### config.mk
export PLATFORM = ihp-sg13g2
export DESIGN_NAME = mem_ctrl
export DESIGN_NICKNAME = d
export VERILOG_FILES = /design/src/rtl/mem_ctrl.sv
export SDC_FILE = /design/constraint.sdc
export NUM_CORES = 1
export LEC_CHECK = 0
export BUFFER_PORTS_ARGS = -buffer_cell sg13g2_buf_2
export CAP_MARGIN = 10
export CORE_AREA = 18 18 213 216
export DETAILED_ROUTE_END_ITERATION = 6
export DIE_AREA = 0 0 231 234
export GPL_ROUTABILITY_DRIVEN = 0
export HOLD_SLACK_MARGIN = 0.15
export SETUP_SLACK_MARGIN = 0.15
export SLEW_MARGIN = 20
export SYNTH_ARGS = -nofsm -noshare
export SYNTH_HDL_FRONTEND = slang
export SYNTH_SLANG_ARGS = --single-unit
### constraint.sdc
create_clock -name clk -period 2.35 [get_ports clk]
set_clock_uncertainty 0.15 [all_clocks]
set_input_delay 0.235 -clock clk [delete_from_list [all_inputs] [get_ports clk]]
set_output_delay 0.235 -clock clk [all_outputs]
set_load 0.01 [all_outputs]
### src/rtl/mem_ctrl.sv
`default_nettype none
// ============================================================================
// Module      : mem_ctrl
// Description : Byte-serial memory controller that arbitrates between an
//               instruction-fetch port and a MEM-stage load/store port and
//               drives a byte-wide synchronous RAM.
//               Ports:
//                 clk, rst            - clock, synchronous active-low reset
//                 if_req, if_addr     - 4-byte instruction fetch request
//                 rw_in, addr_in,
//                 data_length_in,
//                 data_in             - MEM-stage load/store request
//                 busy_out, done_out,
//                 IF_or_MEM, data_out - status and completion result
//                 mem_a, mem_dout,
//                 mem_din, mem_wr     - byte-wide RAM interface
// Revision    : 1.0 - initial release
// ============================================================================
module mem_ctrl (
    input  logic        clk,
    input  logic        rst,
    input  logic        if_req,
    input  logic [31:0] if_addr,
    input  logic [1:0]  rw_in,
    input  logic [31:0] addr_in,
    input  logic [2:0]  data_length_in,
    input  logic [31:0] data_in,
    output logic        busy_out,
    output logic        done_out,
    output logic [1:0]  IF_or_MEM,
    output logic [31:0] data_out,
    output logic [31:0] mem_a,
    output logic [7:0]  mem_dout,
    input  logic [7:0]  mem_din,
    output logic        mem_wr
);

    localparam logic [1:0] c_IDLE  = 2'd0;
    localparam logic [1:0] c_READ  = 2'd1;
    localparam logic [1:0] c_WRITE = 2'd2;
    localparam logic [1:0] c_DONE  = 2'd3;

    logic [1:0]  r_state;
    logic [31:0] r_base;
    logic [2:0]  r_len;
    logic [2:0]  r_cnt;
    logic [31:0] r_data;
    logic [31:0] r_buf;
    logic        r_owner_if;
    logic        r_is_write;

    logic [2:0]  w_len_dec;
    logic [31:0] w_addr;
    logic [1:0]  w_buf_idx;
    logic        w_mem_rd_req;
    logic        w_mem_wr_req;

    // Only 1, 2 and 4 byte transfers exist; anything else is a full word.
    always_comb begin
        w_len_dec = 3'd4;
        case (data_length_in)
            3'b001:  w_len_dec = 3'd1;
            3'b010:  w_len_dec = 3'd2;
            default: w_len_dec = 3'd4;
        endcase
    end

    assign w_mem_rd_req = (rw_in == 2'b01);
    assign w_mem_wr_req = (rw_in == 2'b10);

    // 32-bit add wraps naturally modulo 2^32.
    assign w_addr = r_base + {29'd0, r_cnt};

    // RAM read data lags the address by one cycle, so the byte arriving while
    // cnt=k belongs to buffer slot k-1 (cnt=4 maps to slot 3 via 2-bit wrap).
    assign w_buf_idx = r_cnt[1:0] - 2'd1;

    always_ff @(posedge clk) begin
        if (!rst) begin
            r_state    <= c_IDLE;
            r_base     <= 32'd0;
            r_len      <= 3'd0;
            r_cnt      <= 3'd0;
            r_data     <= 32'd0;
            r_buf      <= 32'd0;
            r_owner_if <= 1'b0;
            r_is_write <= 1'b0;
        end else begin
            case (r_state)
                c_IDLE: begin
                    if (w_mem_rd_req || w_mem_wr_req) begin
                        r_base     <= addr_in;
                        r_len      <= w_len_dec;
                        r_data     <= data_in;
                        r_owner_if <= 1'b0;
                        r_is_write <= w_mem_wr_req;
                        r_cnt      <= 3'd0;
                        r_buf      <= 32'd0;
                        r_state    <= w_mem_wr_req ? c_WRITE : c_READ;
                    end else if (if_req) begin
                        r_base     <= if_addr;
                        r_len      <= 3'd4;
                        r_data     <= 32'd0;
                        r_owner_if <= 1'b1;
                        r_is_write <= 1'b0;
                        r_cnt      <= 3'd0;
                        r_buf      <= 32'd0;
                        r_state    <= c_READ;
                    end
                end
                c_READ: begin
                    if (r_cnt != 3'd0) begin
                        r_buf[{w_buf_idx, 3'b000} +: 8] <= mem_din;
                    end
                    r_cnt <= r_cnt + 3'd1;
                    if (r_cnt == r_len) begin
                        r_state <= c_DONE;
                    end
                end
                c_WRITE: begin
                    r_cnt <= r_cnt + 3'd1;
                    if (r_cnt == (r_len - 3'd1)) begin
                        r_state <= c_DONE;
                    end
                end
                default: begin
                    r_state <= c_IDLE;
                end
            endcase
        end
    end

    always_comb begin
        busy_out  = (r_state == c_READ) || (r_state == c_WRITE);
        done_out  = (r_state == c_DONE);
        IF_or_MEM = 2'b00;
        data_out  = 32'd0;
        mem_a     = 32'd0;
        mem_dout  = 8'd0;
        mem_wr    = 1'b0;
        if (r_state == c_DONE) begin
            IF_or_MEM = r_owner_if ? 2'b10 : 2'b01;
            data_out  = r_is_write ? 32'd0 : r_buf;
        end
        // The final READ cycle only collects the last byte; no address is issued.
        if ((r_state == c_READ) && (r_cnt < r_len)) begin
            mem_a = w_addr;
        end
        if (r_state == c_WRITE) begin
            mem_a    = w_addr;
            mem_dout = r_data[{r_cnt[1:0], 3'b000} +: 8];
            mem_wr   = 1'b1;
        end
    end

endmodule
`default_nettype wire

# Word-level counts from Yosys, hierarchy flattened
# Index checks and enable logic that the tools add are counted.
# word_totals
inputBits,112
reg_bits,106
# op_classes
addsub,5
eq_ne,13
reduce_logical,13
n_lt_le_gt_ge,1
muxes,32
shift,3
# op_table
cell,n
two-way mux 32 bit,10
case mux 32 bit (2 select lines),1
adder 32 x 3 -> 32 bit,1
bitwise mux 32 bit,1
variable shift 8 x 7 -> 32 bit (first input constant),1
indexed part select 32 x 6 -> 8 bit,1
indexed part select 8 x 7 -> 32 bit,1
two-way mux 2 bit,7
two-way mux 3 bit,4
case mux 3 bit (2 select lines),2
two-way mux 8 bit,1
negator 5 -> 7 bit,1
== test 2 bit (second input constant),3
== test 3 bit,2
!= test 2 bit (second input constant),3
case mux 2 bit (3 select lines),1
AND reduction 3 bit,2
nonzero test 2 bit,3
two-way mux 1 bit,5
== test 2 x 1 -> 1 bit (second input constant),2
AND reduction 2 bit,2
adder 3 x 1 -> 3 bit (second input constant),1
== test 3 x 1 -> 1 bit (second input constant),1
== test 3 x 2 -> 1 bit (second input constant),1
9 further kinds,10

# Logic depth before layout (Yosys ltp)
# Gate-level depths: netlist of the first run.
# logic_depth
ltp_word,6
depth_mapped,8

# Worst setup path after synthesis of the first run
# OpenSTA, ideal clock, no wires.
# synth_timing
path_type,register to output
startpoint,register r_cnt[2]
endpoint,output port mem_a[23]
arrival_time_ns,1.099
stages_incl_launch_ff,9
path_slack_ns,0.866
required_time_ns,1.965
cell_sequence,dfrbpq_1 > buf_8 > or2_1 > and4_1 > buf_4 > nand4_1 > buf_2 > or3_2 > a21oi_1
# synth_via
elab_chain_len,4
# synth_lines
item,line_no,text
"start, declared",46,logic [2:0] r_cnt;
"start signal, assigned",115,r_cnt <= r_cnt + 3'd1;
"start signal, assigned",121,r_cnt <= r_cnt + 3'd1;
"parallel branches: the longest is 3 deep, another holds adder 32 x 3 -> 32 bit",n/a,
two-way mux 32 bit *,149,if (r_state == c_WRITE) begin
"end, declared",32,"output logic [31:0] mem_a,"
# Mark *: on every way between the ends.

# Final worst setup path of the first run
# layout_timing
startpoint,register r_cnt[0]
endpoint,output port mem_dout[2]
# layout_via
elab_chain_len,2
# layout_lines
item,line_no,text
indexed part select 32 x 6 -> 8 bit,151,"mem_dout = r_data[{r_cnt[1:0], 3'b000} +: 8];"
two-way mux 8 bit,149,
"end, declared",33,"output logic [7:0] mem_dout,"
# Every way passes these cells.

==> results of run 1 <==
state kept, by name, indices dropped and copies added, names as in the netlist:
name,flops
r_state,2
r_owner_if,1
r_is_write,1
r_data,32
r_base,32
r_cnt,3
r_buf,32
r_len,3
cell type report:
cell class	instances	area (um2)
flip-flops and latches	106	5193
tie cells	106	769.3
inverters	14	76.20
clock buffers	17	749.3
multi-input cells	536	5704
repair buffers	367	3948
clock inverters	6	32.66
fillers	2350	21740
layer usage:
| metal | up-vias | wire length, um | global-route usage |
|---|---|---|---|
| Metal5 | - | 0 | 0 |
| Metal4 | 0 | 529 | 0.001138 |
| Metal3 | 68 | 12660 | 0.1108 |
| Metal2 | 2747 | 16320 | 0.1820 |
| Metal1 | 3330 | - | - |
worst paths after layout:
check                   from     endpoint  slack (ps)  cells past startpoint
setup / recovery    r_cnt[0]  mem_dout[2]         270                      5
setup reg to reg  r_state[0]    r_data[7]         350                      8
hold reg to reg    r_buf[25]    r_buf[25]         150                      2
hold / removal     r_buf[25]    r_buf[25]         150                      2
power groups by stage:
stage,combinational [mW],sequential (mW),clock (mW)
floorplan,0.549,2.68,0
global placement,0.781,2.71,0
detailed placement,0.783,2.72,0
CTS,0.907,2.69,1.62
global route,0.997,2.70,1.68
finish,0.906,2.69,1.57
tightest hold or removal path, cell delays in order, from the launching register on:
cell and delay (ps):
dfrbpq_1 180, nand2_1 30, o21ai_1 50
layout by cell type, fill, tap and decap left out, types with 8 or more instances in the layout:
cell / n
xnor2_1: 9
buf_16: 16
nand2b_1: 8
inv_1: 20
and2_1: 88
nor3_1: 17
o21ai_1: 34
buf_2: 195
a21oi_1: 32
nand3_1: 20
mux4_1: 8
a22oi_1: 51
mux2_1: 45
nand4_1: 12
buf_1: 69
dfrbpq_1: 106
nor2_1: 82
nand2_1: 37
tiehi: 106
xor2_1: 13
nor2b_1: 38
dlygate4sd3_1: 101
or3_1: 13
cells by family after synthesis:
logic type / after synthesis / share of synthesized area
compound gates: 127 / 0.1119
xor+xnor: 22 / 0.02758
buf+inv: 80 / 0.05830
flops: 106 / 0.4485
mux: 54 / 0.09857
other cells: 1 / 0.0006269
simple gates: 333 / 0.2545
what timing repair did:
item                                   4_1_cts  5_1_grt
pin swaps                                    1        3
gates resized for setup                      0        4
setup endpoints to repair                    3       16
endpoints found under the hold margin       96        0
hold buffers                               101        0
setup buffers                                3        4
through the flow:
stage | power [mW] | cell area [um2] | setup slack, ps
finish | 5.165 | 16470 | 274.0
global route | 5.386 | 16470 | 140.2
CTS | 5.215 | 16430 | 194.6
detailed placement | 3.499 | 13980 | 411.5
global placement | 3.492 | 13980 | 438.4
floorplan | 3.233 | 12340 | 866.2
==> flow_summary.json, run 1 <==
{
  "critPathMaxFanout": 8,
  "violations": "fanout limit",
  "synthFlopType": "dfrbpq_1",
  "clk_pin_slew_ps": 30,
  "yosys_warnings": 1,
  "routed_wl_mm": 29.52,
  "grt_pass1_vias": 6450,
  "yosys.area.top_type": "dfrbpq_1",
  "finalSetupViolations": 0,
  "start_kind": "register",
  "drv_fanout": 1,
  "critPathRequiredTime_ps": 1970,
  "outcome": "finished with violations",
  "path_delay_family": "buffers and inverters",
  "p_per_area_mw_per_mm2": 313.5,
  "start_util": 0.3030,
  "layout_min_cycle_time_ps": 2076,
  "drive_above_1_share": 0.1944,
  "synth_area_leaders": "dfrbpq_1 45%, mux2_1 7.1%, and2_1 6.9%",
  "ant_nets": 0,
  "synth_top_cells_by_count": "106 x dfrbpq_1, 88 x and2_1, 82 x nor2_1",
  "swShare": 0.2011,
  "nWellTaps": 0,
  "crit_path_frequent_cell": "buf_1",
  "cts_max_level": 4,
  "clock_latency_ps": 310,
  "routedWlPerCell_um": 25.62,
  "nets": 1260,
  "max_cap_violations": 0,
  "core-area_mm2": 0.03821,
  "cts_root_buf": "buf_8",
  "dieArea_mm2": 0.05405,
  "instances_no_fill": 1152,
  "crit_arrival_ps": 1690,
  "via_per_inst": 5.334,
  "power_frac_comb": 0.175,
  "clkPwrFrac": 0.303,
  "cts_made_buffers": 17,
  "yosys_register_bits": 106,
  "track_usage": 0.07139,
  "crit_path_max_incr_delay_ps": 420,
  "syn_inst": 723,
  "p_leak_nw": 1460,
  "io_pins": 189,
  "diodes": 0,
  "cts_buffer_depth": 2,
  "cts_tree": "done",
  "dpl.hpwl_mm": 22.59,
  "synth_top_area_share": 0.4485,
  "drc": 0,
  "cpMaxStageDelayCell": "buf_1",
  "synthesis.area_mm2": 0.01158,
  "die_x_um": 231,
  "drtPass1Iterations": 4,
  "initialDrtViolationCount": 339,
  "synth_area_per_cell_um2": 16.02,
  "holdWs_ps": 150.3,
  "period_share": 0.8834,
  "maxSlewViolCount": 0,
  "sequentialPowerShare": 0.521,
  "synth_cell_type_count": 34,
  "tns_ps": 0,
  "vias": 6145,
  "grt_pass1_wl_mm": 44.67,
  "yosys.cell_count.top_type": "dfrbpq_1",
  "synthToLayoutAreaGrowth_pct": 42.26,
  "ys_seq_area_frac": 0.4485,
  "critical_path_class": "reg -> out",
  "power_switching_mw": 1.038,
  "final_core_util": 0.4311,
  "max_slew_margin": 0.7570,
  "p_int_mw": 4.125,
  "grt_overflow": 0,
  "crit_buf_inv": 3,
  "crit_chain": "buf_1, buf_1, mux4_1, and2_1, buf_2",
  "fmax_ghz": 0.4817,
  "min_path_type": "reg -> reg",
  "grt_max_degree": 17,
  "tightest_slew_ps": 609.3,
  "finalHoldViolations": 0,
  "dp.cells": 1021,
  "rsz0062_at_grt": "false",
  "cp-end-kind": "primary output",
  "antenna_found_initial": 0,
  "cts.sinks": 106,
  "die_h_um": 234,
  "io_buffers": 188,
  "ir_drop_uv": 6023,
  "rows": 52
}
Power figures use the tool's default switching activity.
==> inputs of run 2 (changes only) <==
clock period = 2.7 ns   (was 2.35 ns; I/O delays follow)
==> run 2 against run 1 <==
Compared with the run above: core utilization is 1.2 points lower; first-iteration DRC count is 28% lower; flip-flop and latch count stayed put; clock power is 13% lower; critical path type is now in -> reg; combinational power is 16% lower; the flow still finishes with violations (fanout limit); sequential power is 13% lower; critical path depth is 4 higher; largest cell class unchanged; final area is 2.7% lower; cell count is 2.6% lower.
==> flow_summary.json, run 2 (synthesized netlist as in run 1, its figures left out) <==
{
  "drc": 0,
  "antenna_found_initial": 0,
  "start_util": 0.3030,
  "min_path_type": "reg -> reg",
  "cts_max_level": 4,
  "crit_arrival_ps": 2400,
  "ant_nets": 0,
  "grt_pass1_vias": 6366,
  "period_share": 0.8774,
  "violations": "fanout limit",
  "initialDrtViolationCount": 244,
  "dpl.hpwl_mm": 22.90,
  "finalSetupViolations": 0,
  "critical_path_class": "in -> reg",
  "die_x_um": 231,
  "fmax_ghz": 0.4221,
  "dieArea_mm2": 0.05405,
  "cts_resized": 0,
  "diodes": 0,
  "mostFrequentLayoutCells": "190 x buf_2, 106 x dfrbpq_1, 106 x tiehi",
  "grt_max_degree": 17,
  "ir_drop_uv": 7573,
  "grt_pass1_wl_mm": 44.85,
  "grt_overflow": 0,
  "tns_ps": 0,
  "clock_latency_ps": 310,
  "rsz0062_at_grt": "false",
  "final_core_util": 0.4196,
  "cts_root_buf": "buf_8",
  "critPathMaxFanout": 8,
  "layout_commonest_cell": "buf_2",
  "clk_pin_slew_ps": 30,
  "top_regs": "r_base x32, r_buf x32, r_data x32",
  "drv_fanout": 1,
  "routed_wl_mm": 29.39,
  "fill_cells": 2364,
  "core-area_mm2": 0.03821,
  "layout_min_cycle_time_ps": 2369,
  "nets": 1230,
  "start_kind": "input port",
  "critPathRequiredTime_ps": 2740,
  "cts_post_setup_buffers_inserted": 0,
  "drtPass1Iterations": 4,
  "max_slew_margin": 0.7397,
  "p_leak_nw": 1485,
  "drive_above_1_share": 0.1934,
  "tightest_slew_ps": 652.8,
  "vias": 5963,
  "cts_tree": "done",
  "cp-end-kind": "register",
  "max_cap_violations": 0,
  "outcome": "finished with violations",
  "cts_buffer_depth": 2,
  "nWellTaps": 0,
  "p_per_area_mw_per_mm2": 278.4,
  "synthToLayoutAreaGrowth_pct": 38.45,
  "die_h_um": 234,
  "finalHoldViolations": 0,
  "via_per_inst": 5.315,
  "ctsHoldBuffers": 76,
  "final_area_mm2": 0.01603,
  "cts.sinks": 106,
  "maxSlewViolCount": 0,
  "place_area_mm2": 0.01396,
  "io_pins": 189,
  "io_buffers": 188,
  "cts_made_buffers": 17,
  "track_usage": 0.07214,
  "rows": 52,
  "routedWlPerCell_um": 26.20
}
[run 2: critical path: stages]
cell           delay [ps]
dlygate4sd3_1         360
buf_2                 110
xor2_1                200
o21ai_1               400
buf_1                 260
buf_1                 220
a22oi_1                90
nor2b_1                90
dlygate4sd3_1         390
[run 2: power by group]
group          internal [mW]  switching [mW]  total [mW]
combinational          0.390           0.368       0.759
sequential              2.28          0.0654        2.34
clock                  0.894           0.466        1.36
[run 2: cell type report]
class,instances,area [um2],share of cell area
Multi-Input combinational cell,536,5704,0.3558
Tie cell,106,769.3,0.04799
Clock buffer,17,749.3,0.04674
Inverter,14,76.20,0.004753
Timing Repair Buffer,337,3507,0.2188
Clock inverter,6,32.66,0.002037
Sequential cell,106,5193,0.3239
[run 2: worst paths after layout]
path                                  from   endpoint  slack [ps]  cells after the start
worst max-delay path              rw_in[1]   r_buf[4]         330                      9
worst min-delay path             r_buf[28]  r_buf[28]         150                      2
worst max register to register  r_state[0]   r_buf[4]         550                      7
worst min register to register   r_buf[28]  r_buf[28]         150                      2
[run 2: per-layer routing]
metal	track usage	wire (um)	up-vias
Metal2	0.1852	16640	2651
Metal1	-	-	3264
Metal3	0.1118	12500	48
Metal5	0	0	-
Metal4	0	250	0
[run 2: stage by stage]
step | hold WS [ps] | std cells | power (mW) | setup WS [ps]
6_report | 152.9 | 1122 | 4.464 | 331.0
5_1_grt | 150.2 | 1122 | 4.667 | 165.5
4_1_cts | 151.3 | 1119 | 4.512 | 329.4
3_5_place_dp | 137.8 | 1020 | 3.041 | 715.3
3_3_place_gp | 140.1 | 1020 | 3.033 | 758.9
2_1_floorplan | 121.1 | 828 | 2.814 | 1181
==> inputs of run 3 (changes only) <==
BUFFER_PORTS_ARGS = default   (was -buffer_cell sg13g2_buf_2)
DONT_BUFFER_PORTS = 1   (was default)
REMOVE_ABC_BUFFERS = 1   (was default)
==> run 3 against run 2 <==
Compared with the run above: largest cell class unchanged; maximum frequency rose by 5.0%; sequential power barely moved; the flow still finishes with violations (fanout limit); register-to-register slack improved by 220 ps; core utilization fell by 2.4 points; count of clock-buffer cells in the layout did not move; die area did not move; sequential share of layout area rose by 2.0 points; power barely moved; final area fell by 5.7%; hold slack improved by 6.9 ps; first-iteration DRC count rose by 48%.
==> flow_summary.json, run 3 (synthesized netlist as in run 1, its figures left out) <==
{
  "finalSetupViolations": 0,
  "crit_path_max_incr_delay_ps": 220,
  "crit_buf_inv": 4,
  "critical_path_class": "reg -> out",
  "cpMaxStageDelayCell": "buf_1",
  "diodes": 0,
  "final_area_mm2": 0.01511,
  "start_util": 0.3030,
  "place_ws_ps": 753.7,
  "crit_path_frequent_cell": "buf_1",
  "crit_arrival_ps": 1840,
  "maxSlewViolCount": 0,
  "top_usage_layer": "Metal2",
  "max_slew_margin": 0.6888,
  "vias": 5742,
  "grt_overflow": 0,
  "critPathRequiredTime_ps": 2280,
  "start_kind": "register",
  "power_switching_uw": 914.9,
  "max_cap_violations": 0,
  "grt_max_degree": 40,
  "rsz0062_at_grt": "false",
  "multi_input_area_mm2": 0.005704,
  "use_metal3": 0.1098,
  "routedWlPerCell_um": 30.01,
  "via_per_inst": 5.829,
  "cp-end-kind": "primary output",
  "rows": 52,
  "critPathMaxFanout": 8,
  "drc": 0,
  "io_buffers": 0,
  "rrSetupSlack_ps": 770,
  "clkPwrFrac": 0.310,
  "routed_wl_mm": 29.56,
  "metal4_usage": 0.002520,
  "synthToLayoutAreaGrowth_pct": 30.51,
  "finalHoldViolations": 0,
  "layout_setup_ws_ps": 443.4,
  "p_per_area_mw_per_mm2": 295.4,
  "drv_fanout": 1,
  "grtUsagemetal2": 0.1818,
  "fmax_ghz": 0.4431,
  "layout_commonest_cell": "dlygate4sd3_1",
  "rr_endpoint": "r_len[1]",
  "grt_pass1_wl_mm": 43.66,
  "rr_worst_depth": 8,
  "cts.sinks": 106,
  "clk_pin_slew_ps": 30,
  "seq_area_mm2": 0.005193,
  "outcome": "finished with violations",
  "dieArea_mm2": 0.05405,
  "period_share": 0.8358,
  "nWellTaps": 0,
  "tightest_slew_ps": 780.3,
  "drive_above_1_share": 0.03046,
  "nets": 1093,
  "cts_post_setup_buffers_inserted": 0,
  "io_pins": 189,
  "layout_min_cycle_time_ps": 2257,
  "track_usage": 0.07136,
  "antenna_found_initial": 0,
  "cts_buffer_depth": 2,
  "whs_path_depth": 2,
  "dpl.hpwl_mm": 21.06,
  "holdWs_ps": 159.8,
  "top_regs": "r_base x32, r_buf x32, r_data x32",
  "grt_pass1_vias": 5948,
  "regToRegStartpoint": "r_state[1]",
  "holdPathEnd": "r_buf[20]",
  "core-area_mm2": 0.03821,
  "die_h_um": 234,
  "mostFrequentLayoutCells": "123 x dlygate4sd3_1, 106 x dfrbpq_1, 106 x tiehi",
  "min_path_type": "reg -> reg",
  "drtPass1Iterations": 4,
  "power_frac_comb": 0.165,
  "cts_tree": "done",
  "place_area_mm2": 0.01228,
  "swShare": 0.2049,
  "ant_nets": 0,
  "cts_max_level": 4,
  "path_delay_family": "buffers and inverters",
  "sequentialPowerShare": 0.525,
  "cts_made_buffers": 17,
  "initialDrtViolationCount": 361,
  "crit_chain": "buf_1, buf_1, nand2b_1, a221oi_1, or2_1, buf_1, buf_1, nor2_1",
  "p_int_mw": 3.548,
  "fill_cells": 2370,
  "worstHoldStart": "r_buf[20]",
  "ir_drop_uv": 2956,
  "die_x_um": 231,
  "violations": "fanout limit",
  "p_leak_nw": 1537,
  "cts_root_buf": "buf_8",
  "clock_latency_ps": 300
}
## run 3: changes by cell type in the layout (fill, tap and decap cells not counted)
cell	before	now
buf_8	1	2
buf_2	190	2
dlygate4sd3_1	79	123
buf_1	68	74
## run 3: worst min-delay path: stages, from the launching register on
cell,delay [ps]
dfrbpq_1,180
nand3_1,40
a21oi_1,50
## run 3: power by group through the flow
stage                     Combinational [mW]  Sequential (mW)  Clock [mW]
after global routing                   0.814             2.35        1.48
after floorplan                        0.465             2.36           0
final                                  0.737             2.34        1.38
after global placement                 0.586             2.36           0
after CTS                              0.735             2.34        1.43
after detailed placement               0.590             2.36           0
## run 3: area by class of cell
cell class	instances	area share
clock buffer	17	0.04959
inverter	14	0.005043
sequential	106	0.3436
tie	106	0.05091
timing repair buffer	200	0.1712
clock inverter	6	0.002161
multi-input combinational	536	0.3775
## run 3: worst max path at each step
stage	slack [ps]	from	cells past startpoint	endpoint
final	440	r_cnt[1]	8	mem_a[19]
after global routing	270	r_cnt[1]	8	mem_a[21]
after CTS	380	rst	5	r_cnt[1]
after detailed placement	750	r_cnt[1]	8	mem_a[19]
after global placement	750	r_cnt[1]	8	mem_a[21]
after floorplan	-2280	rw_in[1]	4	r_base[21]
## run 3: per-stage QoR
| stage | total power [mW] | TNS, ps | util | std cells |
|---|---|---|---|---|
| finish | 4.465 | 0 | 0.3955 | 985 |
| global route | 4.649 | 0 | 0.3955 | 985 |
| CTS | 4.504 | 0 | 0.3943 | 979 |
| detailed placement | 2.955 | 0 | 0.3213 | 833 |
| global placement | 2.947 | 0 | 0.3213 | 833 |
| floorplan | 2.822 | -197210 | - | 762 |
## run 3: layer usage
metal	wire length [um]	vias to the layer above
Metal5	0	-
Metal4	972	0
Metal2	15820	2630
Metal1	-	2998
Metal3	12780	114
## run 3: timing repair
item                      CTS  global route
hold endpoints to repair  105             0
hold buffers              123             0
resized for setup           0             0
